**src/rtl/uart_mem_streamer_pkg.sv**
```systemverilog
// Shared types for the UART memory streamer: FSM state encoding and the
// bytes-per-word framing helper.
package uart_mem_streamer_pkg;

  typedef enum logic [3:0] {
    IDLE,
    TX_READ,
    TX_WAIT,
    TX_LOAD,
    TX_BYTE,
    TX_GAP,
    RX_COLLECT,
    RX_WRITE,
    DONE
  } streamer_state_t;

  function automatic int unsigned bytes_per_word(input int unsigned word_w,
                                                 input int unsigned byte_w);
    return (word_w + byte_w - 1) / byte_w;
  endfunction

endpackage

```
**src/rtl/uart_mem_streamer_word_byte_packer.sv**
```systemverilog
// One-word byte packer: parallel load then LSB-first shift-out for TX, or
// byte-indexed assembly for RX, sharing one register and one byte counter.
module word_byte_packer
  import uart_mem_streamer_pkg::*;
#(
  parameter int  WORD_W = 24,
  parameter int  BYTE_W = 8,
  localparam int NBYTES = bytes_per_word(WORD_W, BYTE_W),
  localparam int IDX_W  = (NBYTES > 1) ? $clog2(NBYTES) : 1
) (
  input  logic              clk,
  input  logic              rst,
  input  logic              clr,
  input  logic              load,
  input  logic [WORD_W-1:0] word_in,
  input  logic              shift,
  input  logic              byte_vld,
  input  logic [BYTE_W-1:0] byte_in,
  output logic [BYTE_W-1:0] low_byte,
  output logic [WORD_W-1:0] word_out,
  output logic [IDX_W-1:0]  byte_idx,
  output logic              last_byte
);

  localparam int REG_W = NBYTES * BYTE_W;

  logic [REG_W-1:0] sh_q, sh_d;
  logic [IDX_W-1:0] idx_q, idx_d, idx_next;

  assign last_byte = (idx_q == IDX_W'(NBYTES - 1));
  assign idx_next  = last_byte ? '0 : idx_q + IDX_W'(1);

  always_comb begin
    sh_d  = sh_q;
    idx_d = idx_q;
    if (clr) begin
      sh_d  = '0;
      idx_d = '0;
    end else if (load) begin
      // zero-extension makes the unused top bits of the last byte go out as 0
      sh_d  = REG_W'(word_in);
      idx_d = '0;
    end else if (shift) begin
      sh_d  = sh_q >> BYTE_W;
      idx_d = idx_next;
    end else if (byte_vld) begin
      sh_d[int'(idx_q)*BYTE_W +: BYTE_W] = byte_in;
      idx_d = idx_next;
    end
  end

  always_ff @(posedge clk) begin
    if (rst) begin
      sh_q  <= '0;
      idx_q <= '0;
    end else begin
      sh_q  <= sh_d;
      idx_q <= idx_d;
    end
  end

  assign low_byte = sh_q[BYTE_W-1:0];
  assign word_out = sh_q[WORD_W-1:0];
  assign byte_idx = idx_q;

endmodule

```
**src/rtl/uart_mem_streamer.sv**
```systemverilog
// Host-side UART memory streamer: sends tx_len source words, then collects rx_len
// words into the sink RAM. Optional RX idle timeout: UART_MEM_STREAMER_RX_TIMEOUT_EN.
//
// state      | meaning
// IDLE       | waiting for start
// TX_READ    | source address driven with word index
// TX_WAIT    | source RAM read latency
// TX_LOAD    | source word loaded into the packer
// TX_BYTE    | wait for UART ready, launch low byte
// TX_GAP     | skip one cycle of stale ready; next byte or next word
// RX_COLLECT | assemble received bytes into a word
// RX_WRITE   | write assembled word to the sink RAM
// DONE       | session finished, done held until next start
module uart_mem_streamer
  import uart_mem_streamer_pkg::*;
#(
  parameter int  MEM_WORD_LENGTH   = 24,
  parameter int  MEM_DEPTH         = 4096,
  parameter int  UART_WIDTH        = 8,
  parameter int  RX_TIMEOUT_CYCLES = 5000000,
  localparam int ADDR_W            = $clog2(MEM_DEPTH)
) (
  input  logic                       clk,
  input  logic                       rst,
  input  logic                       start,
  input  logic [ADDR_W:0]            tx_len,
  input  logic [ADDR_W:0]            rx_len,
  output logic [ADDR_W-1:0]          src_addr,
  input  logic [MEM_WORD_LENGTH-1:0] src_data,
  output logic [ADDR_W-1:0]          dst_addr,
  output logic [MEM_WORD_LENGTH-1:0] dst_data,
  output logic                       dst_wrEn,
  input  logic                       txByteReady,
  output logic                       txByteStart,
  output logic [UART_WIDTH-1:0]      byteForTx,
  input  logic                       rx_new_byte_indicate,
  input  logic [UART_WIDTH-1:0]      byteFromRx,
  output logic                       busy,
  output logic                       done,
  output logic                       rx_timeout
);

  localparam int LEN_W    = ADDR_W + 1;
  localparam int BPW      = bytes_per_word(MEM_WORD_LENGTH, UART_WIDTH);
  localparam int PK_IDX_W = (BPW > 1) ? $clog2(BPW) : 1;

  streamer_state_t state_q, state_d;
  logic [LEN_W-1:0] word_q, word_d, word_inc;
  logic [LEN_W-1:0] tx_len_q, tx_len_d, rx_len_q, rx_len_d;
  logic [LEN_W-1:0] tx_len_sat, rx_len_sat;
  logic tx_start_q, tx_start_d;
  logic [UART_WIDTH-1:0] byte_q, byte_d;
  logic rx_timeout_q, rx_timeout_d;
  logic timeout_hit;

  logic pk_clr, pk_load, pk_shift, pk_byte_vld, pk_last;
  logic [UART_WIDTH-1:0] pk_low;
  logic [MEM_WORD_LENGTH-1:0] pk_word;
  logic [PK_IDX_W-1:0] pk_idx;

  word_byte_packer #(
    .WORD_W (MEM_WORD_LENGTH),
    .BYTE_W (UART_WIDTH)
  ) u_packer (
    .clk       (clk),
    .rst       (rst),
    .clr       (pk_clr),
    .load      (pk_load),
    .word_in   (src_data),
    .shift     (pk_shift),
    .byte_vld  (pk_byte_vld),
    .byte_in   (byteFromRx),
    .low_byte  (pk_low),
    .word_out  (pk_word),
    .byte_idx  (pk_idx),
    .last_byte (pk_last)
  );

  assign tx_len_sat = (tx_len > LEN_W'(MEM_DEPTH)) ? LEN_W'(MEM_DEPTH) : tx_len;
  assign rx_len_sat = (rx_len > LEN_W'(MEM_DEPTH)) ? LEN_W'(MEM_DEPTH) : rx_len;
  assign word_inc   = word_q + LEN_W'(1);

`ifdef UART_MEM_STREAMER_RX_TIMEOUT_EN
  localparam int TO_W = $clog2(RX_TIMEOUT_CYCLES + 1);
  logic [TO_W-1:0] to_cnt_q, to_cnt_d;

  // cleared by any received byte and by every entry into RX_COLLECT
  always_comb begin
    to_cnt_d = '0;
    if (state_q == RX_COLLECT && !rx_new_byte_indicate) to_cnt_d = to_cnt_q + TO_W'(1);
  end

  assign timeout_hit = (state_q == RX_COLLECT) && !rx_new_byte_indicate &&
                       (to_cnt_q == TO_W'(RX_TIMEOUT_CYCLES - 1));

  always_ff @(posedge clk) begin
    if (rst) to_cnt_q <= '0;
    else     to_cnt_q <= to_cnt_d;
  end
`else
  assign timeout_hit = 1'b0;
`endif

  always_comb begin
    state_d      = state_q;
    word_d       = word_q;
    tx_len_d     = tx_len_q;
    rx_len_d     = rx_len_q;
    tx_start_d   = 1'b0;
    byte_d       = byte_q;
    rx_timeout_d = rx_timeout_q;
    pk_clr       = 1'b0;
    pk_load      = 1'b0;
    pk_shift     = 1'b0;
    pk_byte_vld  = 1'b0;
    case (state_q)
      IDLE, DONE: begin
        if (start) begin
          word_d       = '0;
          tx_len_d     = tx_len_sat;
          rx_len_d     = rx_len_sat;
          rx_timeout_d = 1'b0;
          if (tx_len_sat != '0) begin
            state_d = TX_READ;
          end else if (rx_len_sat != '0) begin
            state_d = RX_COLLECT;
            pk_clr  = 1'b1;
          end else begin
            state_d = DONE;
          end
        end
      end
      TX_READ: state_d = TX_WAIT;
      TX_WAIT: state_d = TX_LOAD;
      TX_LOAD: begin
        pk_load = 1'b1;
        state_d = TX_BYTE;
      end
      TX_BYTE: begin
        if (txByteReady) begin
          tx_start_d = 1'b1;
          byte_d     = pk_low;
          pk_shift   = 1'b1;
          state_d    = TX_GAP;
        end
      end
      TX_GAP: begin
        // packer index wraps to 0 once the last byte of the word has gone out
        if (pk_idx != '0) begin
          state_d = TX_BYTE;
        end else if (word_inc == tx_len_q) begin
          word_d = '0;
          if (rx_len_q != '0) begin
            state_d = RX_COLLECT;
            pk_clr  = 1'b1;
          end else begin
            state_d = DONE;
          end
        end else begin
          word_d  = word_inc;
          state_d = TX_READ;
        end
      end
      RX_COLLECT: begin
        if (rx_new_byte_indicate) begin
          pk_byte_vld = 1'b1;
          if (pk_last) state_d = RX_WRITE;
        end else if (timeout_hit) begin
          state_d      = DONE;
          rx_timeout_d = 1'b1;
        end
      end
      RX_WRITE: begin
        // a byte landing here becomes byte 0 of the next word
        pk_byte_vld = rx_new_byte_indicate;
        word_d      = word_inc;
        state_d     = (word_inc == rx_len_q) ? DONE : RX_COLLECT;
      end
      default: state_d = IDLE;
    endcase
  end

  always_ff @(posedge clk) begin
    if (rst) begin
      state_q      <= IDLE;
      word_q       <= '0;
      tx_len_q     <= '0;
      rx_len_q     <= '0;
      tx_start_q   <= 1'b0;
      byte_q       <= '0;
      rx_timeout_q <= 1'b0;
    end else begin
      state_q      <= state_d;
      word_q       <= word_d;
      tx_len_q     <= tx_len_d;
      rx_len_q     <= rx_len_d;
      tx_start_q   <= tx_start_d;
      byte_q       <= byte_d;
      rx_timeout_q <= rx_timeout_d;
    end
  end

  assign src_addr    = word_q[ADDR_W-1:0];
  assign dst_addr    = word_q[ADDR_W-1:0];
  assign dst_data    = pk_word;
  assign dst_wrEn    = (state_q == RX_WRITE);
  assign txByteStart = tx_start_q;
  assign byteForTx   = byte_q;
  assign busy        = (state_q != IDLE) && (state_q != DONE);
  assign done        = (state_q == DONE);
  assign rx_timeout  = rx_timeout_q;

endmodule
```
**config.mk**
```make
export PLATFORM = ihp-sg13g2
export DESIGN_NAME = uart_mem_streamer
export DESIGN_NICKNAME = d
export VERILOG_FILES = /design/src/rtl/uart_mem_streamer_pkg.sv /design/src/rtl/uart_mem_streamer_word_byte_packer.sv /design/src/rtl/uart_mem_streamer.sv
export SDC_FILE = /design/constraint.sdc
export NUM_CORES = 1
export LEC_CHECK = 0
export BUFFER_PORTS_ARGS = -buffer_cell sg13g2_buf_2
export CORE_ASPECT_RATIO = 0.6
export CORE_MARGIN = 20
export CORE_UTILIZATION = 35
export CTS_CLUSTER_DIAMETER = 200
export DETAILED_ROUTE_END_ITERATION = 16
export PLACE_DENSITY = 0.65
export SLEW_MARGIN = 15
export SYNTH_ARGS = -nofsm -noshare
export SYNTH_HDL_FRONTEND = slang
export SYNTH_SLANG_ARGS = --single-unit
```
**constraint.sdc**
```tcl
create_clock -name clk -period 2.8 [get_ports clk]
set_clock_uncertainty 0.15 [all_clocks]
set_input_delay 0.28 -clock clk [delete_from_list [all_inputs] [get_ports clk]]
set_output_delay 0.28 -clock clk [all_outputs]
set_load 0.1 [all_outputs]
```
; ---- Word level (Yosys, flattened, before mapping)
; Index checks and enable logic that the tools add are counted.
[totals]
out_inout_bits = 61
elab_cells = 85
regBits = 78
in_bits = 63
[classes]
n_eq_ne = 17
n_addsub = 3
shifts = 2
magnitude_cmp = 2
n_reduce_logical = 17
n_mux = 36
[op_table]
columns = cell, count
row1 = $mux W24, 3
row2 = $mux W13, 5
row3 = $mux W4, 10
row4 = $pmux W13 S3, 1
row5 = $reduce_bool A13 Y1, 3
row6 = $neg A5 Y33, 1
row7 = $shift A8 B33 Y24 const A, 1
row8 = $shiftx A8 B33 Y24, 1
row9 = $pmux W4 S8, 1
row10 = $eq A13 B13 Y1, 2
row11 = $gt A13 B13 Y1 const B, 2
row12 = $bwmux W24, 1
row13 = $eq A4 B3 Y1 const B, 4
row14 = $add A13 B1 Y13 const B, 1
row15 = $mux W1, 10
row16 = $eq A4 B2 Y1 const B, 2
row17 = $ne A2 B2 Y1 const B, 4
row18 = $mux W2, 3
row19 = $reduce_bool A3 Y1, 2
row20 = $eq A4 B1 Y1 const B, 1
row21 = $eq A4 B4 Y1 const B, 1
row22 = $logic_not A4 Y1, 1
row23 = $ne A4 B4 Y1 const B, 1
row24 = $pmux W1 S2, 2
row25 = 11 further kinds, 14

; ---- Longest topological paths before layout
; Gate-level depths: netlist of the first run.
[logic_depth]
depth_word = 8
ltp_mapped = 12
mapped_depth_nobuf = 8

; ---- Cells and area by module
; A second synthesis of the first run with hierarchy kept.
[unflattened]
cells_unflattened = 653
hier_area_um2 = 9327.2
[modules_own_cells]
columns = module, cells_per_inst, n_inst, area_each_um2
row1 = uart_mem_streamer, 469, 1, 6544.2
row2 = word_byte_packer, 184, 1, 2783.0

; ---- Worst setup path after synthesis of the first run
; OpenSTA, ideal clock, no wires.
[synth_path]
path_type = register to register
startpoint = register word_q[1]
endpoint = register word_q[8]
required_ns = 2.531
path_slack_ns = 0.799
setup_time_ns = 0.119
path_buffers = 2
stages_incl_launch_ff = 11
t_arrival_ns = 1.732
cell_sequence = dfrbpq_1 -> buf_16 -> nand4_1 -> nor3_1 -> mux2_1 -> nand3b_1 -> or3_1 -> o21ai_1 -> buf_8 -> a21oi_2 -> a21o_1
[synth_via]
elab_chain_cells = 5
[synth_rtl]
columns = item, line
row1 = "start, declared", uart_mem_streamer.sv:48  ; logic [LEN_W-1:0] word_q, word_d, word_inc;
row2 = "start signal, assigned", uart_mem_streamer.sv:194  ; word_q <= word_d;
row3 = $add A13 B1 Y13 (*), uart_mem_streamer.sv:81  ; assign word_inc = word_q + LEN_W'(1);
row4 = $eq A13 B13 Y1, uart_mem_streamer.sv:151  ; end else if (word_inc == tx_len_q) begin
row5 = $mux W13, uart_mem_streamer.sv:151
row6 = $mux W13, uart_mem_streamer.sv:149  ; if (pk_idx != '0) begin
row7 = $pmux W13 S3 (*), uart_mem_streamer.sv:116  ; case (state_q)
; Every way passes the cells marked *; elsewhere a longest branch is shown, timed or not. The select of a mux whose other input is x is not followed.
; A chain may end at the register's enable or synchronous reset.

; ---- Worst setup path after layout of the first run
[layout_path]
startpoint = register word_q[5]
endpoint = register word_q[3]
[layout_via]
elab_chain_cells = 5
[layout_rtl]
columns = item, line
row1 = $add A13 B1 Y13, uart_mem_streamer.sv:81
row2 = $eq A13 B13 Y1, uart_mem_streamer.sv:151
row3 = $mux W13, uart_mem_streamer.sv:151
row4 = $mux W13, uart_mem_streamer.sv:149
row5 = $pmux W13 S3, uart_mem_streamer.sv:116
; Every way passes these cells. The select of a mux whose other input is x is not followed.

==> results of run 1 <==
==> report_power, final <==
part	total, mW	switching (mW)	internal [mW]
Combinational	1.01	0.722	0.289
Sequential	1.79	0.0908	1.70
Clock	1.23	0.378	0.856
==> synthesized netlist by cell type, drive strengths merged <==
cell / count / share of area [%]
a21o: 14 / 2.0
nor2: 47 / 3.8
or3: 2 / 0.28
buf: 75 / 7.4
dfrbpq: 78 / 42
and3: 7 / 0.98
and4: 4 / 0.64
nor4: 12 / 1.6
inv: 12 / 0.72
o21ai: 21 / 2.1
mux2: 7 / 1.4
or2: 9 / 0.92
nand3b: 17 / 2.4
nand2: 69 / 5.6
nand4: 9 / 1.1
a21oi: 86 / 9.2
and2: 7 / 0.70
nor3: 23 / 2.4
nand3: 13 / 1.3
nand2b: 16 / 1.6
a221oi: 14 / 2.2
xnor2: 15 / 2.4
a22oi: 29 / 3.5
xor2: 8 / 1.3
nor2b: 22 / 2.2
tiehi: 1 / 0.080
or4: 1 / 0.16
tielo: 1 / 0.080
==> sequential cells by signal, indices dropped and copies added, names as in the netlist <==
| signal | count |
|---|---|
| u_packer.word_out | 24 |
| rx_len_q | 13 |
| tx_len_q | 13 |
| word_q | 13 |
| byteForTx | 8 |
| state_q | 4 |
| u_packer.byte_idx | 2 |
| txByteStart | 1 |
==> cell usage in the layout, fill, tap and decap left out, types with 15 or more instances in the layout <==
master / n
a21oi_1: 77
a22oi_1: 29
buf_1: 53
buf_16: 16
buf_2: 122
dfrbpq_1: 78
nand2_1: 68
nand2b_1: 16
nand3b_1: 17
nor2_1: 47
nor2b_1: 22
nor3_1: 22
o21ai_1: 21
tiehi: 78
xnor2_1: 15
==> routing by layer <==
metal / track usage [%] / wire (um) / up-vias
Metal4: 0 / 401 / 0
Metal5: 0 / 0 / -
Metal2: 15.45 / 10250 / 2148
Metal3: 14.95 / 12460 / 86
Metal1: - / - / 2512
==> final cells by class <==
| cell class | instances | area share (%) |
|---|---|---|
| clock buffers | 17 | 6.689 |
| clock inverters | 2 | 0.09718 |
| inverters | 12 | 0.5831 |
| multi-input cells | 452 | 40.09 |
| flip-flops and latches | 78 | 34.11 |
| tie cells | 79 | 5.118 |
| repair buffers | 175 | 13.31 |
==> worst register-to-register path, delay by kind of cell (launching register included) <==
kind / cells / stage delay (ps)
simple gates: 4 / 970
compound gates: 3 / 370
flops: 1 / 260
mux: 1 / 250
buf+inv: 1 / 250
==> through the flow <==
step	instances	util [%]	hold WS [ps]	cell area, sq um
2_1_floorplan	696	-	131.0	9616
3_3_place_gp	796	41.63	139.5	10440
3_5_place_dp	796	41.63	139.6	10440
4_1_cts	815	44.66	7.075	11200
5_1_grt	815	44.66	12.64	11200
6_report	815	44.66	26.19	11200
==> path summary, 6_finish.rpt <==
| kind | to | slack, ps | cells after the start |
|---|---|---|---|
| hold / removal | state_q[1] | 30 | 2 |
| setup reg to reg | word_q[3] | 450 | 9 |
| setup / recovery | word_q[3] | 450 | 9 |
| hold reg to reg | byteForTx[3] | 140 | 2 |
==> kinds of logic after synthesis <==
kind of cell,share of synthesized area [%]
AOI/OAI and AO/OA,18.94
xor gates and xnor gates,3.686
buffers and inverters,8.074
DFF,42.19
muxes,1.402
other,0.1603
and+or+nand+nor,25.54
==> flow_summary.toml, run 1 <==
[routing]
vias = 4746
wire_per_inst_um = 28.36
drc = 0
ant_nets = 0
viasPerCell = 5.823
drtPass1Iterations = 4
wl_um = 23120
drt_iter0_drc = 191

[critical_path]
start_kind = "flop"
crit_chain = "nand4_1, nor3_1, mux2_1, nand3b_1, or3_1, o21ai_1, buf_1, a21oi_1, a21o_1"
cp_data_required_time_ps = 2830
slowest_stage = "nor3_1"
critPathKind = "reg2reg"
crit_start = "word_q[5]"
path_buf_inv = 1
end_kind = "flop"
max_stage_delay_ps = 340
r2r_start = "word_q[5]"
crit_arrival_ps = 2380
crit_family = "simple AND/OR/NAND/NOR gates"
crit_fanout = 8

[timing]
rsz0062_at_grt = "no"
slew_headroom_pct = 75.71
hold_violations = 0
finalWorstSetupSlack_ps = 448.2
post-route-min-period_ps = 2352
drv_fanout = 1
maxSlewViolCount = 0
fin_tns_setup_ps = 0
period_share_pct = 83.99
fmax_ghz = 0.4252
setup_viol_count_final = 0
worst_slew_pin_slew_ps = 609.1

[floorplan]
die_h_um = 164.6
start_util_pct = 36.11
coreArea_sq_um = 25080
die_x_um = 247.7
taps = 0
die_area_sq_um = 40770
rows = 32
pin_count = 124

[run_status]
status = "complete, but fails checks"
violations = "max-fanout violations"

[pwr]
power_density_nw_per_um2 = 360.3
p_leak_nw = 909.0
p_total_mw = 4.036
ir_drop_uv = 7467

[clock_network]
cts_root_buf = "buf_8"
clock_latency_ps = 290
clk_pin_slew_ps = 30
cts-resized-gates = 0
tritoncts = "done"
numCtsBuffers = 17
cts_htree_levels = 4
cts_buffer_depth = 2
post-cts-setup-buffers = 0
postCtsHoldBufs = 0
cts_num_sinks = 78

[logic_synthesis]
yosys_warnings = 1
netlist_area_sq_um = 9057
ys_ff_latch = 78
ys_types = 36
ys_seq_area_share_pct = 42.19
syn-mean-instance-area_sq_um = 14.63
syn_inst = 619

[place]
gp_routability_congestion = 0.5319
preCtsSetupSlack_ps = 476.9
dp_hpwl_um = 19110
io_buffers = 122

[finish]
antennaDiodeCount = 0
multi_input_area_sq_um = 4491
drive_above_1_share_pct = 18.65
nNetsFinal = 878
area_delta_synth_final_pct = 23.68
regArea_sq_um = 3821
nFillCells = 1603

[grt]
grt_pass1_vias = 4985
antenna_found_initial = 0
grt_pass1_wl_um = 34850
overflow = 0
grt_max_degree = 17
track_usage_pct = 7.610

[worst_hold_path]
min-delay-path-class = "in2reg"
holdCritStartpoint = "rst"

[run]
cap_violations = 0
Note: power is estimated with default switching activity, not from simulation.
==> run 2: changes to the inputs <==
- ABC_AREA: default -> 1
- PLACE_DENSITY: 0.65 -> 0.66
- clock period: 2.8 -> 2.4 ns (I/O delays scaled with it)
==> run 2 against run 1 <==
Against the previous run: the flow still finishes with violations (max-fanout violations); highest routed layer unchanged; critical path type unchanged; via count decreased by 1.7%; synthesized cell count grew 1.8%; clock power up 15%; wire length decreased by 9.6%.
==> flow_summary.toml, run 2 <==
[finish]
largest_register_ffs = 24
nNetsFinal = 923
area_delta_synth_final_pct = 29.39
nFillCells = 1423
most-common-layout-cells = "buf_2, nand2_1, dfrbpq_1, tiehi, a21oi_1"
drive_above_1_share_pct = 20.12
final_common_cell = "buf_2"
antennaDiodeCount = 0
stdcell_count = 860

[timing]
drv_fanout = 1
post-route-min-period_ps = 2252
fmax_ghz = 0.4441
finalWorstSetupSlack_ps = 148.3
slew_headroom_pct = 86.72
hold_ws_ps = 26.88
maxSlewViolCount = 0
fin_tns_setup_ps = 0
worst_slew_pin_slew_ps = 332.9
rsz0062_at_grt = "no"
period_share_pct = 93.82
setup_viol_count_final = 0
hold_violations = 0

[floorplan]
coreArea_sq_um = 23850
die_h_um = 162.3
die_area_sq_um = 39570
taps = 0
pin_count = 124
start_util_pct = 36.58
rows = 31
die_x_um = 243.8

[logic_synthesis]
synthMuxAreaShare_pct = 0
netlist_top_cells_count = "nand2_1, dfrbpq_1, a21oi_1, nor2_1"
synthFlopType = "dfrbpq_1"
synth_comb_area_leader = "simple AND/OR/NAND/NOR gates"
netlist_area_sq_um = 8724
syn-mean-instance-area_sq_um = 13.85
syn_inst = 630
synth_most_common_cell = "nand2_1"
yosys.area_share.simple_pct = 28.73
synth_top_area_share_pct = 43.81
synthXorXnorAreaFrac_pct = 3.495
yosys_warnings = 1
ys_types = 31
synth_compound_area_share_pct = 13.71
ys_ff_latch = 78
synth_top_area_cell = "dfrbpq_1"
ys_seq_area_share_pct = 43.81
synth_area_leaders = "dfrbpq_1, nand2_1, a21oi_1"

[routing]
vias = 4663
wl_metal4_um = 485
wire_per_inst_um = 24.30
wl_um = 20900
wl_metal3_um = 10170
wl_metal2_um = 10240
drt_iter0_drc = 199
drtPass1Iterations = 4
ant_nets = 0
drc = 0
viasPerCell = 5.422

[grt]
grt_max_degree = 17
grt_pass1_wl_um = 31850
antenna_found_initial = 0
grt_busiest_layer = "Metal2"
metal2_usage_pct = 15.58
overflow = 0
grtUsagemetal3_pct = 12.93
metal4_usage_pct = 0.3350
track_usage_pct = 7.144
grt_pass1_vias = 4871

[run]
cap_violations = 0

[critical_path]
crit_arrival_ps = 2280
start_kind = "flop"
critPathKind = "reg2reg"
cp_data_required_time_ps = 2430
crit_fanout = 8
end_kind = "flop"

[clock_network]
numCtsBuffers = 17
cts_buffer_depth = 2
cts_root_buf = "buf_8"
tritoncts = "done"
cts_htree_levels = 4
clk_pin_slew_ps = 30
cts_num_sinks = 78
clock_latency_ps = 300

[place]
gp_routability_congestion = 0.5260
io_buffers = 122
dp_cells = 813
dp_hpwl_um = 16990
preCtsSetupSlack_ps = 49.40

[run_status]
violations = "max-fanout violations"
status = "complete, but fails checks"

[worst_hold_path]
min-delay-path-class = "in2reg"

[pwr]
power_density_nw_per_um2 = 436.7
ir_drop_uv = 5630
p_leak_nw = 852.2
p_total_mw = 4.930
run 2: changes by cell type after synthesis, sizes merged, moves of 14 or more:
cell	before	now
a21oi	86	57
inv	12	50
a221oi	14	0
buf	75	59
nand3b	17	1
nand3	13	50
nor2b	22	40
nand2	69	111
run 2: kinds of logic after synthesis:
group,Yosys count
AOI/OAI and AO/OA,125
xor gates and xnor gates,21
buffers and inverters,109
DFF,78
other,2
and+or+nand+nor,295
run 2: final timing paths:
path / start / to / slack (ps) / cells past startpoint
worst max-delay path: word_q[0] / u_packer.word_out[4] / 150 / 17
worst min-delay path: tx_len[2] / tx_len_q[2] / 30 / 3
worst max register to register: word_q[0] / u_packer.word_out[4] / 150 / 17
worst min register to register: u_packer.word_out[7] / byteForTx[7] / 160 / 2
run 2: metal layers:
layer / up-vias / part of all wire, %
Metal1: 2506 / -
Metal2: 2071 / 49
Metal3: 86 / 49
Metal4: 0 / 2.3
Metal5: - / 0
run 2: critical path, stage by stage, from the launching register on:
cell	delay (ps)
dfrbpq_1	180
buf_2	140
nand4_1	210
nand2b_1	140
nand2_1	130
nand2_1	60
nand2_1	50
nor2_1	70
nand2_1	50
nor2_1	70
nand2_1	70
nor2_1	60
nand3_1	110
nor2b_2	100
nand3_1	160
nor2b_2	150
buf_1	130
nor2b_2	110
run 2: what timing repair did:
| action | 4_1_cts | 5_1_grt |
|---|---|---|
| setup buffers | 0 | 5 |
| resized for setup | 0 | 5 |
| endpoints found under the setup margin | 0 | 37 |
| hold buffers | 23 | 0 |
| hold endpoints to repair | 24 | 0 |
run 2: power breakdown:
group	total (mW)	switching [mW]	internal [mW]
Sequential	2.17	0.122	2.05
Clock	1.42	0.420	0.998
Combinational	1.34	0.945	0.390
Total	4.93	1.49	3.44
run 2: cell type report:
cell class              instances  area [sq um]  share of cell area [%]
multi-input cells             441          4012                   35.54
flip-flops and latches         78          3821                   33.85
repair buffers                193          1849                   16.38
clock buffers                  17         749.3                   6.639
tie cells                      79         573.4                   5.080
inverters                      50         272.2                   2.411
clock inverters                 2         10.89                 0.09645
run 2: per-stage QoR:
stage          area [sq um]  util (%)
5_1_grt               11290     47.33
3_5_place_dp          10100     42.34
6_report              11290     47.33
2_1_floorplan          9282         -
4_1_cts               11230     47.10
3_3_place_gp          10100     42.34
==> run 3: changes to the inputs <==
- CORE_UTILIZATION: 35 -> 55
- PLACE_DENSITY: 0.66 -> 0.92
==> run 3 against run 2 <==
Against the previous run: the run still ends with max-fanout violations unresolved; sequential power about the same; global-route usage up 3.2 points; combinational power up 4%; critical endpoint is now state_q[2]; largest cell class unchanged; highest routed layer is now Metal5.
==> flow_summary.toml, run 3 (synthesis results as in run 2) <==
[routing]
drtPass1Iterations = 5
vias = 5154
drt_iter0_drc = 417
viasPerCell = 5.979
wire_per_inst_um = 25.52
wl_metal4_um = 1485
wl_metal2_um = 10970
drc = 0
wl_um = 22000
wl_metal3_um = 9516
ant_nets = 0
highest_layer = "Metal5"

[timing]
drv_fanout = 1
fmax_ghz = 0.4358
worst_slew_pin_slew_ps = 440.6
maxSlewViolCount = 0
post-route-min-period_ps = 2295
hold_violations = 0
finalWorstSetupSlack_ps = 105.5
period_share_pct = 95.61
hold_ws_ps = 17.20
slew_headroom_pct = 82.43
setup_viol_count_final = 0

[finish]
utilization_pct = 73.74
multi_input_area_sq_um = 4015
drive_above_1_share_pct = 20.30
area_delta_synth_final_pct = 29.60
largest_register_ffs = 24
nNetsFinal = 925
antennaDiodeCount = 0
stdcell_count = 862
final_common_cell = "buf_2"
regArea_sq_um = 3821
nFillCells = 675
most-common-layout-cells = "buf_2, nand2_1, dfrbpq_1, tiehi, a21oi_1"

[pwr]
ir_drop_uv = 9237
p_total_mw = 4.979
p_leak_nw = 335.2
power_density_nw_per_um2 = 440.4

[critical_path]
r2r_setup_slack_ps = 110
cp_data_required_time_ps = 2410
r2r_start = "word_q[2]"
start_kind = "flop"
critPathKind = "reg2reg"
crit_start = "word_q[2]"
rr_endpoint = "state_q[2]"
r2r_cells = 16
end_kind = "flop"
crit_fanout = 6
crit_arrival_ps = 2310

[grt]
overflow = 0
track_usage_pct = 10.35
grt_pass1_wl_um = 33230
grt_max_degree = 17
antenna_found_initial = 0
grt_pass1_vias = 4931

[clock_network]
cts_root_buf = "buf_8"
clk_pin_slew_ps = 30
cts_num_sinks = 78
clock_latency_ps = 300
numCtsBuffers = 17
tritoncts = "done"
cts_buffer_depth = 2
cts_htree_levels = 4

[worst_hold_path]
whs_path_depth = 3
holdCritStartpoint = "rx_len[10]"
min-delay-path-class = "in2reg"
whs_endpoint = "rx_len_q[10]"

[floorplan]
coreArea_sq_um = 15330
pin_count = 124
taps = 0
die_h_um = 137.6
start_util_pct = 56.90
rows = 25
die_x_um = 202.6
die_area_sq_um = 27870

[run_status]
status = "complete, but fails checks"
violations = "max-fanout violations"

[place]
dp_hpwl_um = 17000
dp_cells = 807
preCtsSetupSlack_ps = -56.19
io_buffers = 122
gp_routability_congestion = 0.5530

[run]
cap_violations = 0
run 3: changes by cell type in the layout (fill, tap and decap cells not counted):
cell | previous run | this run
buf_1 | 41 | 44
buf_4 | 1 | 4
buf_2 | 128 | 126
dlygate4sd3_1 | 23 | 21
nand2_1 | 107 | 106
nand2_2 | 4 | 5
run 3: final cells by class:
| class | count | share of cell area, % |
|---|---|---|
| Clock inverter | 2 | 0.09629 |
| Sequential cell | 78 | 33.80 |
| Multi-Input combinational cell | 441 | 35.52 |
| Inverter | 50 | 2.407 |
| Timing Repair Buffer | 195 | 16.48 |
| Clock buffer | 17 | 6.628 |
| Tie cell | 79 | 5.071 |
run 3: how the worst max path moves through the flow:
stage                                       end  cells past startpoint
after floorplan                            done                      3
after global placement    u_packer.word_out[21]                     11
after detailed placement  u_packer.word_out[18]                     11
after CTS                 u_packer.word_out[23]                     15
after global routing                 state_q[2]                     16
final                                state_q[2]                     16
run 3: stage by stage:
stage / area [sq um] / setup TNS (ps)
CTS: 11180 / 0
global route: 11310 / -985.2
finish: 11310 / 0
floorplan: 9282 / 0
detailed placement: 10060 / -593.9
global placement: 10060 / 0
run 3: where the power goes:
part           total (mW)  switching (mW)  internal (mW)
registers            2.17           0.114           2.05
clock network        1.42           0.425          0.999
logic                1.39           0.999          0.390
run 3: timing repair:
action,CTS,global route
pin swaps,1,2
endpoints found under the setup margin,28,39
hold buffers,21,0
endpoints found under the hold margin,21,0
gates resized for setup,0,6
setup buffers,2,13
run 3: worst max-delay path, cell delays in order (launching register included):
cell	delay (ps)
dfrbpq_1	230
nand3_1	170
nor2_2	130
nand4_1	140
buf_4	120
nor3_2	120
nand4_1	170
buf_1	120
nand2_2	60
xnor2_1	90
nor2b_2	140
nand3_1	120
buf_1	110
buf_1	90
nand2_1	60
nor3_1	50
nor2b_1	90
run 3: layer usage:
layer   vias up  track usage (%)
Metal3      290            16.16
Metal1     2499                -
Metal4        5           0.4449
Metal5        -                0
Metal2     2360            25.99
